## src/rtl/mult_add_lanes.sv

```systemverilog
// Multi-lane signed fixed-point MAC: per-beat lane products are summed and accumulated until a last beat.
// Optional clamping of the result to OUT_W bits is enabled by defining MAC_SAT_EN.
module mult_add_lanes #(
  parameter int BITWIDTH = 8,
  parameter int LANES    = 4,
  parameter int ACC_W    = 2*BITWIDTH+$clog2(LANES)+8,
  parameter int OUT_W    = 2*BITWIDTH,
  parameter int CNT_W    = 16
) (
  input  logic                      clk,
  input  logic                      reset,
  input  logic                      in_valid,
  output logic                      in_ready,
  input  logic [LANES*BITWIDTH-1:0] in_a,
  input  logic [LANES*BITWIDTH-1:0] in_b,
  input  logic                      in_last,
  output logic                      out_valid,
  input  logic                      out_ready,
  output logic [OUT_W-1:0]          out_data,
  output logic [CNT_W-1:0]          out_count,
  output logic                      out_sat
);

  localparam int PROD_W = 2*BITWIDTH;
  localparam logic [CNT_W-1:0] CNT_ONE = {{(CNT_W-1){1'b0}}, 1'b1};

  // Returns {sat, data}: either a clamp into the signed OUT_W range or a plain truncation.
  function automatic logic [OUT_W:0] result_f(input logic [ACC_W-1:0] x);
`ifdef MAC_SAT_EN
    logic signed [ACC_W-1:0] max_v;
    logic signed [ACC_W-1:0] min_v;
    max_v = {{(ACC_W-OUT_W+1){1'b0}}, {(OUT_W-1){1'b1}}};
    min_v = {{(ACC_W-OUT_W+1){1'b1}}, {(OUT_W-1){1'b0}}};
    if ($signed(x) > max_v) begin
      result_f = {1'b1, max_v[OUT_W-1:0]};
    end else if ($signed(x) < min_v) begin
      result_f = {1'b1, min_v[OUT_W-1:0]};
    end else begin
      result_f = {1'b0, x[OUT_W-1:0]};
    end
`else
    result_f = {1'b0, x[OUT_W-1:0]};
`endif
  endfunction

  logic                      en_s;
  logic                      accept_s;
  logic                      v0_r;
  logic                      last0_r;
  logic [LANES*BITWIDTH-1:0] a0_r;
  logic [LANES*BITWIDTH-1:0] b0_r;
  logic                      v1_r;
  logic                      last1_r;
  logic [LANES*PROD_W-1:0]   prod_s;
  logic [LANES*PROD_W-1:0]   prod_r;
  logic [ACC_W-1:0]          sum_s;
  logic [ACC_W-1:0]          acc_r;
  logic [ACC_W-1:0]          acc_next_s;
  logic [CNT_W-1:0]          cnt_r;
  logic [CNT_W-1:0]          cnt_next_s;
  logic                      first_r;
  logic [OUT_W:0]            res_s;
  logic                      out_valid_r;
  logic [OUT_W-1:0]          out_data_r;
  logic [CNT_W-1:0]          out_count_r;
  logic                      out_sat_r;

  // A held result blocks every stage, so the whole pipe advances on one enable.
  assign en_s      = !out_valid_r || out_ready;
  assign in_ready  = en_s && reset;
  assign accept_s  = in_valid && in_ready;
  assign out_valid = out_valid_r;
  assign out_data  = out_data_r;
  assign out_count = out_count_r;
  assign out_sat   = out_sat_r;

  // Lane products, operands sign-extended so the low PROD_W bits are the signed product.
  always_comb begin
    logic [PROD_W-1:0] ax;
    logic [PROD_W-1:0] bx;
    prod_s = '0;
    for (int k = 0; k < LANES; k++) begin
      ax = {{BITWIDTH{a0_r[k*BITWIDTH+BITWIDTH-1]}}, a0_r[k*BITWIDTH +: BITWIDTH]};
      bx = {{BITWIDTH{b0_r[k*BITWIDTH+BITWIDTH-1]}}, b0_r[k*BITWIDTH +: BITWIDTH]};
      prod_s[k*PROD_W +: PROD_W] = ax * bx;
    end
  end

  // Adder tree over the registered products plus the accumulate/count update.
  always_comb begin
    sum_s = '0;
    for (int k = 0; k < LANES; k++) begin
      sum_s = sum_s + {{(ACC_W-PROD_W){prod_r[k*PROD_W+PROD_W-1]}}, prod_r[k*PROD_W +: PROD_W]};
    end
    if (first_r) begin
      acc_next_s = sum_s;
      cnt_next_s = CNT_ONE;
    end else begin
      acc_next_s = acc_r + sum_s;
      cnt_next_s = cnt_r + CNT_ONE;
    end
    res_s = result_f(acc_next_s);
  end

  // Input capture stage.
  always_ff @(posedge clk or negedge reset) begin
    if (!reset) begin
      v0_r    <= 1'b0;
      last0_r <= 1'b0;
      a0_r    <= '0;
      b0_r    <= '0;
    end else if (en_s) begin
      v0_r <= accept_s;
      if (accept_s) begin
        last0_r <= in_last;
        a0_r    <= in_a;
        b0_r    <= in_b;
      end
    end
  end

  // Product register stage.
  always_ff @(posedge clk or negedge reset) begin
    if (!reset) begin
      v1_r    <= 1'b0;
      last1_r <= 1'b0;
      prod_r  <= '0;
    end else if (en_s) begin
      v1_r <= v0_r;
      if (v0_r) begin
        last1_r <= last0_r;
        prod_r  <= prod_s;
      end
    end
  end

  // Accumulate stage and the result register held for the output handshake.
  always_ff @(posedge clk or negedge reset) begin
    if (!reset) begin
      acc_r       <= '0;
      cnt_r       <= '0;
      first_r     <= 1'b1;
      out_valid_r <= 1'b0;
      out_data_r  <= '0;
      out_count_r <= '0;
      out_sat_r   <= 1'b0;
    end else if (en_s) begin
      if (v1_r) begin
        acc_r   <= acc_next_s;
        cnt_r   <= cnt_next_s;
        first_r <= last1_r;
      end
      if (v1_r && last1_r) begin
        out_valid_r <= 1'b1;
        out_data_r  <= res_s[OUT_W-1:0];
        out_count_r <= cnt_next_s;
        out_sat_r   <= res_s[OUT_W];
      end else if (out_ready && out_valid_r) begin
        out_valid_r <= 1'b0;
      end
    end
  end

endmodule
```

## config.mk

```make
export PLATFORM = asap7
export DESIGN_NAME = mult_add_lanes
export DESIGN_NICKNAME = d
export VERILOG_FILES = /design/src/rtl/mult_add_lanes.sv
export SDC_FILE = /design/constraint.sdc
export NUM_CORES = 1
export LEC_CHECK = 0
export BUFFER_PORTS_ARGS = -buffer_cell BUFx2_ASAP7_75t_R
export CORE_MARGIN = 1.2
export CORE_UTILIZATION = 60
export CORNER = TC
export CTS_BUF_LIST = BUFx8_ASAP7_75t_R
export CTS_CLUSTER_SIZE = 40
export DETAILED_ROUTE_END_ITERATION = 16
export PLACE_DENSITY = 0.78
export SKIP_CTS_REPAIR_TIMING = 1
export SLEW_MARGIN = 0
export SYNTH_ARGS = -nofsm -noshare
export SYNTH_HDL_FRONTEND = slang
export SYNTH_SLANG_ARGS = --single-unit
export TNS_END_PERCENT = 10
```

## constraint.sdc

```tcl
# times in ps, capacitances in fF
create_clock -name clk -period 810 [get_ports clk]
set_input_delay 121.5 -clock clk [delete_from_list [all_inputs] [get_ports clk]]
set_output_delay 121.5 -clock clk [all_outputs]
set_load 1 [all_outputs]
```

==> After elaboration in Yosys (flattened, before gate mapping) <==
Cells that the tools add are included.
{ "totals": {"reg_bits": 208} }
{ "op_classes": {"multipliers": 4, "n_mux": 4, "n_addsub": 5, "n_reduce_logical": 12} }
{ "op_table": {"columns": ["op", "n"], "rows": [
  ["multiplier 8 x 8 -> 16 bit", 4],
  ["adder 26 bit", 1],
  ["two-way mux 26 bit", 1],
  ["adder 18 x 16 -> 19 bit", 1],
  ["adder 17 x 16 -> 18 bit", 1],
  ["adder 16 x 16 -> 17 bit", 1],
  ["adder 16 x 1 -> 16 bit (second input constant)", 1],
  ["two-way mux 16 bit", 1],
  ["AND reduction 2 bit", 5],
  ["logical AND 1 bit", 4],
  ["two-way mux 1 bit", 2],
  ["nonzero test 2 bit", 1],
  ["logical NOT 1 bit", 1],
  ["logical OR 1 bit", 1]
]} }

==> Depth between registers and ports, before layout <==
Gate-level depths: netlist of run 1.
{ "logic_depth": {"depth_word": 5, "mapped_depth": 24, "mapped_depth_nobuf": 23} }

==> Worst setup path before layout of run 1 <==
OpenSTA, ideal clock, no wires.
{ "synth_timing": {"kind": "reg-to-reg", "start": "register b0_r[1]", "end": "register prod_r[14]", "required_ps": 791.2, "slack_ps": 50.4, "period_less_slack_ps": 759.6, "path_stages_with_launch": 19, "t_arrival_ps": 740.8, "path_cell_list": "DFFASRHQNx1 > BUFx2 > OR3x1 > NOR2x1 > FAx1 > NOR2x1 > FAx1 > INVx1 > FAx1 > MAJx2 > MAJx2 > MAJx2 > MAJx2 > MAJx2 > MAJx2 > MAJx2 > MAJx2 > XNOR2x2 > OA21x2"} }
{ "synth_via": {"elab_chain_cells": 1} }
{ "synth_rtl": {"columns": ["item", "line", "source"], "rows": [
  ["from (decl)", "51", "logic [LANES*BITWIDTH-1:0] b0_r;"],
  ["from (signal assigned)", "117", "b0_r <= in_b;"],
  ["multiplier 8 x 8 -> 16 bit", "85", "prod_s[k*PROD_W +: PROD_W] = ax * bx;"],
  ["to (signal assigned)", "132", "prod_r <= prod_s;"],
  ["to (decl)", "55", "logic [LANES*PROD_W-1:0] prod_r;"]
]} }
Every way passes these cells.
A chain may end at the register's enable or synchronous reset.

==> Worst setup path in the final report of run 1 <==
{ "layout_timing": {"start": "register prod_r[8]", "end": "register out_data_r[15] (netlist: out_data[15])"} }
{ "layout_via": {"elab_chain_cells": 5} }
{ "layout_rtl": {"columns": ["item", "line", "source"], "rows": [
  ["adder 16 x 16 -> 17 bit (*)", "93", "sum_s = sum_s + {{(ACC_W-PROD_W){prod_r[k*PROD_W+PROD_W-1]}}, prod_r[k*PROD_W +: PROD_W]};"],
  ["adder 17 x 16 -> 18 bit (*)", "93", null],
  ["adder 18 x 16 -> 19 bit (*)", "93", null],
  ["adder 26 bit", "99", "acc_next_s = acc_r + sum_s;"],
  ["two-way mux 26 bit (*)", "95", "if (first_r) begin"],
  ["to (signal assigned)", "155", "out_data_r <= res_s[OUT_W-1:0];"],
  ["to (decl)", "64", "logic [OUT_W-1:0] out_data_r;"]
]} }
Every way passes the cells marked *; elsewhere a longest branch is shown, timed or not.

==> results.cfg, run 1 <==
[drt]
dr_wl_m4_um = 482
drc_errors = 0
wl_per_cell_um = 1.875
drtIter0Drc = 526
ant_nets = 0
dr_total_vias = 19570
routed_wl_um = 5295
wl_m3_um = 2763
first_pass_iters = 4
m2_length_um = 1935
via_per_inst = 6.930

[job]
maxCapViolCount = 0

[min_path]
worst_hold_path_type = register to register
min_path_cells = 1
hp-start = out_count[13]
min_to = out_count[13]

[sta]
max_freq_mhz = 1290
worstMarginPinSlew_ps = 258.6
period_minus_slack_ps = 775.4
setup_viol = 0
finalClockSkew_ps = 7.585
rsz0062_at_grt = no
finalCritPeriodShare = 0.9573
finalHoldViolations = 0
tns_ps = 0
slew_violations = 0
timing.slew.headroom = 0.1918

[worst_setup_path]
arrival_ps = 827
timing.rr.end = out_data[15]
cp_top_family = simple AND/OR/NAND/NOR gates
critPathMaxStageDelay_ps = 141
critPathBufInv = 2
cp.required_ps = 861
crit_path_start_kind = register
slowest_stage = FAx1
critical_path_class = register to register
crit_chain = INVx1, FAx1, INVx1, FAx1, XNOR2x1, OR4x1, AO221x2, OA21x2, OA21x2, XNOR2x1, XNOR2x1, OR5x1, OR4x2, NAND2x2, OA21x2, AND5x2
cp-end-kind = register
critPathMaxFanout = 7
r2r_cells = 16
r2r_setup_slack_ps = 35
r2r_start = prod_r[8]

[cells_and_area]
layoutNonFillerInstCount = 2824
final_cell_mix = INVx1, NOR2x1, FAx1
drive_above_1_share = 0.3008
insertedDiodeCount = 0
final_common_cell = INVx1
fin_area_um2 = 324.6
areaGrowthSynthToFinish_pct = 7.479
fin_nets = 2932

[grt]
first_global_vias = 18660
track_usage = 0.1073
grt_pass1_wl_um = 8847
grt_overflow = 0
grt_max_degree = 151

[clocking]
cts-root-buf = BUFx8
cts.sinks = 198
h-tree-depth = 4
path_clk_slew_ps = 21
cts_tree = done
clockBufferDepth = 2
insertion_delay_ps = 73
cts_buffers = 17

[synthesis]
synth.top_cell.area_share = 0.2486
ys_async_sr_fraction = 1.000
ys_types = 43
synthFlopType = DFFASRHQNx1
netlist_instances = 2394
avgSynthCellArea_um2 = 0.1261
syn_area_um2 = 302.0
yosys.area.top_type = DFFASRHQNx1
synth_area_leaders = DFFASRHQNx1, FAx1, XNOR2x2, NOR2x1, INVx1
synth-seq-cells = 198
ys_seq_area_frac = 0.2486
ys_warn_count = 1

[floorplan]
initial_core_util = 0.6101
core_um2 = 495.0
die_area_um2 = 616.7
ios = 104
fp.dieW_um = 24.83
rows = 82
dieHeight_um = 24.83

[placed_design]
io_buffer_count = 102
place_area_um2 = 318.7
gp_congestion = 0.5757
dp_hpwl_um = 4209
place_inst = 2788

[run_status]
status = completed
-- final cells by class --
type	instances	area (um^2)
Clock buffer	19	3.324
Clock inverter	13	2.158
Fill cell	2569	170.4
Inverter	438	19.16
Multi-Input combinational cell	1636	198.8
Sequential cell	198	75.06
Tap cell	164	4.782
Tie cell	199	8.704
Timing Repair Buffer	157	12.52
-- through the flow --
stage	hold slack, ps	util	worst slack, ps
4_1_cts	55.49	0.6550	7.812
6_report	56.58	0.6557	34.56
3_3_place_gp	56.51	0.6439	27.86
3_5_place_dp	57.42	0.6439	10.12
5_1_grt	52.06	0.6557	7.388
2_1_floorplan	54.76	-	50.38
-- Yosys cell counts, types with 2 or more instances --
cell type / instances
AND2x2: 94
OAI21x1: 24
AND3x1: 40
AO31x2: 6
OR4x1: 28
AOI221x1: 3
OR5x1: 2
AO22x1: 18
OR2x2: 81
OA21x2: 88
NOR2x1: 308
AO211x2: 2
AOI22x1: 3
AO221x1: 11
AOI211x1: 6
NAND2x1: 100
OAI22x1: 5
OR3x1: 51
INVx1: 438
XOR2x2: 67
MAJx2: 83
NAND3x1: 7
AND5x1: 2
OA22x2: 2
XNOR2x1: 3
XNOR2x2: 176
AO32x1: 8
DFFASRHQNx1: 198
BUFx2: 119
OA211x2: 6
FAx1: 216
AND4x1: 19
OA221x2: 2
AOI21x1: 13
AO21x1: 157
-- cells by family (layout without fill, tap and decap cells) --
| kind of cell | after synthesis | after routing | synth area share |
|---|---|---|---|
| adders and majority gates | 299 | 299 | 0.1821 |
| xor gates and xnor gates | 246 | 246 | 0.1308 |
| other | 2 | 199 | 0.0002897 |
| AOI/OAI and AO/OA | 356 | 356 | 0.1274 |
| DFF | 198 | 198 | 0.2486 |
| and+or+nand+nor | 735 | 735 | 0.2182 |
| buffers and inverters | 558 | 627 | 0.09266 |
-- how the worst max path moves through the flow --
stage	cells past startpoint	to	start
after floorplan	18	prod_r[14]	b0_r[1]
after global placement	19	out_data[15]	prod_r[17]
after detailed placement	19	out_data[15]	prod_r[1]
after CTS	19	out_data[15]	prod_r[1]
after global routing	19	out_data[15]	prod_r[1]
final	16	out_data[15]	prod_r[8]
-- state kept, by name (all words and copies together), names as in the netlist --
name       cells
cnt_r         16
out_count     16
last0_r        1
prod_r        64
b0_r          32
a0_r          32
out_data      16
out_valid      1
last1_r        1
acc_r         16
first_r        1
v0_r           1
v1_r           1
-- routing by layer --
| layer | part of all wire | GRT usage | vias to the layer above |
|---|---|---|---|
| M1 | - | - | 7263 |
| M2 | 0.37 | 0.2539 | 11170 |
| M3 | 0.52 | 0.2245 | 1052 |
| M4 | 0.091 | 0.02104 | 89 |
| M5 | 0.022 | 0.02385 | 0 |
| M6 | 0 | 0 | 0 |
| M7 | 0 | 0 | - |
-- worst reg2reg max path, stage delays in order (launching register included) --
cell and delay, ps:
DFFASRHQNx1 66, INVx1 21, FAx1 44, INVx1 18, FAx1 141, XNOR2x1 59, OR4x1 45, AO221x2 43
OA21x2 27, OA21x2 28, XNOR2x1 36, XNOR2x1 30, OR5x1 54, OR4x2 58, NAND2x2 21, OA21x2 26
AND5x2 39
Power of run 1 is left out: the tool's default activity adds up to more than one toggle a clock period on the data nets, which glitch-free logic cannot reach.
==> inputs of run 2 (changes only) <==
==> constraint.sdc (replaced) <==
# times in ps, capacitances in fF
create_clock -name clk -period 760 [get_ports clk]
set_input_delay 114 -clock clk [delete_from_list [all_inputs] [get_ports clk]]
set_output_delay 114 -clock clk [all_outputs]
set_load 1 [all_outputs]
==> results.cfg, run 2 (synthesis gave the netlist of run 1 again) <==
[placed_design]
io_buffer_count = 102
place_inst = 2823
dp_worst_setup_slack_ps = -15.30
gp_congestion = 0.5850
dp_hpwl_um = 4292

[grt]
grt_use_m2 = 0.2540
grt_pass1_wl_um = 8979
m3_usage = 0.2281
grt_max_degree = 152
grt_busiest_layer = M2
track_usage = 0.1083
first_global_vias = 18960
grt_overflow = 0
m4_usage = 0.02454

[sta]
worstMarginPinSlew_ps = 445.3
hold_slack_ps = 46.21
finalHoldViolations = 0
finalCritPeriodShare = 0.9905
finalClockSkew_ps = 7.880
timing.slew.headroom = -0.3915
period_minus_slack_ps = 752.8
slew_violations = 78
rsz0062_at_grt = yes
fin_ws_ps = 7.213
max_freq_mhz = 1328
setup_viol = 0

[drt]
ant_nets = 0
wl_per_cell_um = 1.860
routed_wl_um = 5321
drtIter0Drc = 509
wl_m3_um = 2782
drc_errors = 0
via_per_inst = 6.885
dr_total_vias = 19690
first_pass_iters = 4
m2_length_um = 1915
dr_wl_m4_um = 510

[floorplan]
initial_core_util = 0.6101
core_um2 = 495.0
dieHeight_um = 24.83
die_area_um2 = 616.7
fp.dieW_um = 24.83
rows = 82
ios = 104

[cells_and_area]
drive_above_1_share = 0.3108
final_cell_mix = INVx1, NOR2x1, FAx1
layoutNonFillerInstCount = 2860
largest_reg_flops = 64
areaGrowthSynthToFinish_pct = 8.788
top_regs = prod_r x64, a0_r x32, b0_r x32
fin_util = 0.6637
fin_nets = 2968
final_common_cell = INVx1
top_register = prod_r
insertedDiodeCount = 0

[min_path]
worst_hold_path_type = input port to async pin

[clocking]
path_clk_slew_ps = 21
cts_tree = done
h-tree-depth = 4
cts.sinks = 198
cts-root-buf = BUFx8
insertion_delay_ps = 73
clockBufferDepth = 2
cts_buffers = 17

[run_status]
status = complete, but fails checks
failed_checks = slew limit

[job]
maxCapViolCount = 0

[worst_setup_path]
cp-end-kind = register
critical_path_class = register to register
crit_path_start_kind = register
crit_start = prod_r[17]
critPathMaxFanout = 6
r2r_start = prod_r[17]
cp.required_ps = 813
arrival_ps = 806
[run 2: cell count changes in the layout (fill, tap and decap cells not counted), moves of 2 or more]
cell,delta
INVx6,-4
CKINVDCx5p33,+2
BUFx6f,+4
BUFx8,-2
INVx8,+2
INVx1,-2
BUFx3,+33
[run 2: through the flow]
| stage | TNS, ps | area, um^2 |
|---|---|---|
| 6_report | 0 | 328.5 |
| 5_1_grt | -49.16 | 328.5 |
| 4_1_cts | -27.62 | 328.0 |
| 3_5_place_dp | -15.30 | 321.8 |
| 3_3_place_gp | 0 | 321.8 |
| 2_1_floorplan | 0 | 310.6 |
[run 2: worst max-delay path, stage by stage (launching register included)]
cell and delay, ps:
DFFASRHQNx1 58, INVx1 20, FAx1 67, FAx1 60, BUFx3 28, NAND2x1 17, FAx1 54, INVx1 23
FAx1 27, INVx1 18, FAx1 28, INVx1 25, FAx1 37, MAJx2 37, MAJx2 25, AO22x1 31
AOI221x1 25, OR4x2 64, NAND2x2 20, OA21x2 26, AND5x2 39
[run 2: area by class of cell]
class	instances	area [um^2]
Inverter	438	19.17
Clock buffer	17	2.974
Tap cell	164	4.782
Sequential cell	198	75.06
Fill cell	2542	166.5
Timing Repair Buffer	193	15.79
Tie cell	199	8.704
Clock inverter	15	3.178
Multi-Input combinational cell	1636	198.8
[run 2: worst paths after layout]
check	to	slack [ps]	cells after the start
worst max-delay path	out_data[15]	7	20
worst min-delay path	b0_r[18]	46	1
worst max register to register	out_data[15]	7	20
worst min register to register	out_count[13]	56	1
max in group asynchronous	prod_r[43]	506	2
min in group clk	out_count[13]	56	1
[run 2: metal layers]
metal / vias up / part of all wire
M4: 93 / 0.096
M3: 1035 / 0.52
M6: 0 / 0
M2: 11240 / 0.36
M7: - / 0
M5: 0 / 0.021
M1: 7327 / -
Power of run 2 is left out for the same reason.
==> inputs of run 3 (changes only) <==
--- a/config.mk
+++ b/config.mk
@@ -5,6 +5,7 @@
 export SDC_FILE = /design/constraint.sdc
 export NUM_CORES = 1
 export LEC_CHECK = 0
+export ABC_AREA = 1
 export BUFFER_PORTS_ARGS = -buffer_cell BUFx2_ASAP7_75t_R
 export CORE_MARGIN = 1.2
 export CORE_UTILIZATION = 60
@@ -12,6 +13,7 @@
 export CTS_BUF_LIST = BUFx8_ASAP7_75t_R
 export CTS_CLUSTER_SIZE = 40
 export DETAILED_ROUTE_END_ITERATION = 16
+export HOLD_SLACK_MARGIN = 6.0
 export PLACE_DENSITY = 0.78
 export SKIP_CTS_REPAIR_TIMING = 1
 export SLEW_MARGIN = 0
==> constraint.sdc (replaced) <==
# times in ps, capacitances in fF
create_clock -name clk -period 760 [get_ports clk]
set_input_delay 152 -clock clk [delete_from_list [all_inputs] [get_ports clk]]
set_output_delay 152 -clock clk [all_outputs]
set_load 1 [all_outputs]
==> results.cfg, run 3 <==
[cells_and_area]
largest_reg_flops = 64
final_common_cell = INVx1
top_register = prod_r
top_regs = prod_r x64, a0_r x32, b0_r x32
areaGrowthSynthToFinish_pct = 7.550
fin_area_um2 = 327.1
fin_nets = 3107
final_cell_mix = INVx1, NOR2x1, FAx1
drive_above_1_share = 0.1965
insertedDiodeCount = 0
layoutNonFillerInstCount = 2999

[synthesis]
synthAdderAreaFrac = 0.1515
synth_area_leaders = DFFASRHQNx1, FAx1, NOR2x1, INVx1, XOR2x2
synth_simple_gate_area_share = 0.2392
synthFlopType = DFFASRHQNx1
synth_compound_area_frac = 0.1509
syn_area_um2 = 304.1
synth.top_cell.area_share = 0.2468
yosysMostFrequentCell = INVx1
netlist_instances = 2556
synth_commonest_cells = INVx1, NOR2x1, FAx1, AO21x1, DFFASRHQNx1
avgSynthCellArea_um2 = 0.1190
ys_seq_area_frac = 0.2468
synth_comb_area_leader = simple AND/OR/NAND/NOR gates
yosys.area.top_type = DFFASRHQNx1
synthXorXnorAreaFrac = 0.09779
ys_types = 43
ys_warn_count = 1
synth-seq-cells = 198
ys_async_sr_fraction = 1.000

[drt]
dr_total_vias = 19730
ant_nets = 0
first_pass_iters = 4
drtIter0Drc = 461
via_per_inst = 6.580
wl_per_cell_um = 1.779
drc_errors = 0
routed_wl_um = 5334

[floorplan]
ios = 104
rows = 82
fp.dieW_um = 24.91
dieHeight_um = 24.91
die_area_um2 = 620.7
core_um2 = 497.4
initial_core_util = 0.6115

[clocking]
path_clk_slew_ps = 21
clockBufferDepth = 2
cts-root-buf = BUFx8
cts_tree = done
cts_buffers = 17
insertion_delay_ps = 74
cts.sinks = 198
h-tree-depth = 4

[worst_setup_path]
crit_top_cell = INVx1
arrival_ps = 796
critPathMaxFanout = 4
critical_path_class = register to register
cp-end-kind = register
cp.required_ps = 810
slowest_stage = DFFASRHQNx1
crit_path_start_kind = register
critPathMaxStageDelay_ps = 69

[placed_design]
gp_congestion = 0.5882
io_buffer_count = 102
place_area_um2 = 320.3
dp_hpwl_um = 4441
place_inst = 2954

[grt]
first_global_vias = 19140
grt_pass1_wl_um = 9006
grt_overflow = 0
track_usage = 0.1092
grt_max_degree = 81

[sta]
finalClockSkew_ps = 7.080
slew_violations = 0
max_freq_mhz = 1340
finalCritPeriodShare = 0.9823
finalHoldViolations = 0
timing.slew.headroom = 0.2082
setup_viol = 0
tns_ps = 0
hold_slack_ps = 57.41
worstMarginPinSlew_ps = 253.4
period_minus_slack_ps = 746.5
rsz0062_at_grt = yes

[job]
maxCapViolCount = 0

[run_status]
status = completed

[min_path]
worst_hold_path_type = register to register
==> run 3: kinds of logic after synthesis <==
group	after synthesis
other	2
DFF	198
xor gates and xnor gates	185
and+or+nand+nor	808
AOI/OAI and AO/OA	442
buffers and inverters	690
adders and majority gates	231
==> run 3: area by class of cell <==
cell class	count	area, um^2
clock buffers	17	2.974
fillers	2638	170.3
repair buffers	167	13.22
multi-input cells	1666	194.5
flip-flops and latches	198	75.06
tie cells	199	8.704
clock inverters	15	2.668
inverters	573	25.24
well taps	164	4.782
==> run 3: final timing paths <==
kind | slack (ps) | cells past startpoint | start | to
max | 13 | 28 | b0_r[12] | prod_r[30]
min | 57 | 1 | prod_r[6] | prod_r[6]
max reg2reg | 13 | 28 | b0_r[12] | prod_r[30]
min reg2reg | 57 | 1 | prod_r[6] | prod_r[6]
max in group asynchronous | 502 | 2 | reset | prod_r[30]
min in group asynchronous | 90 | 1 | reset | out_data[15]
==> run 3: worst max-delay path: cells and delay by family, from the launching register on <==
family / cells / cell delay [ps]
simple gates: 8 / 176
fa+ha+maj: 6 / 164
buf+inv: 7 / 133
xor+xnor: 3 / 100
compound gates: 4 / 79
flops: 1 / 69
==> run 3: metrics by stage <==
stage | setup WS [ps] | util
floorplan | 26.84 | -
global placement | 20.81 | 0.6441
detailed placement | 2.491 | 0.6441
CTS | 1.673 | 0.6554
global route | -19.75 | 0.6577
finish | 13.48 | 0.6577
==> run 3: per-layer routing <==
metal / vias up / global-route usage / wire length, um / share of wire
M7: - / 0 / 0 / 0
M6: 0 / 0 / 0 / 0
M5: 0 / 0.01956 / 98 / 0.018
M4: 83 / 0.02124 / 502 / 0.094
M3: 1067 / 0.2382 / 2872 / 0.54
M2: 11110 / 0.2514 / 1861 / 0.35
M1: 7473 / - / - / -
Power of run 3 is left out for the same reason.
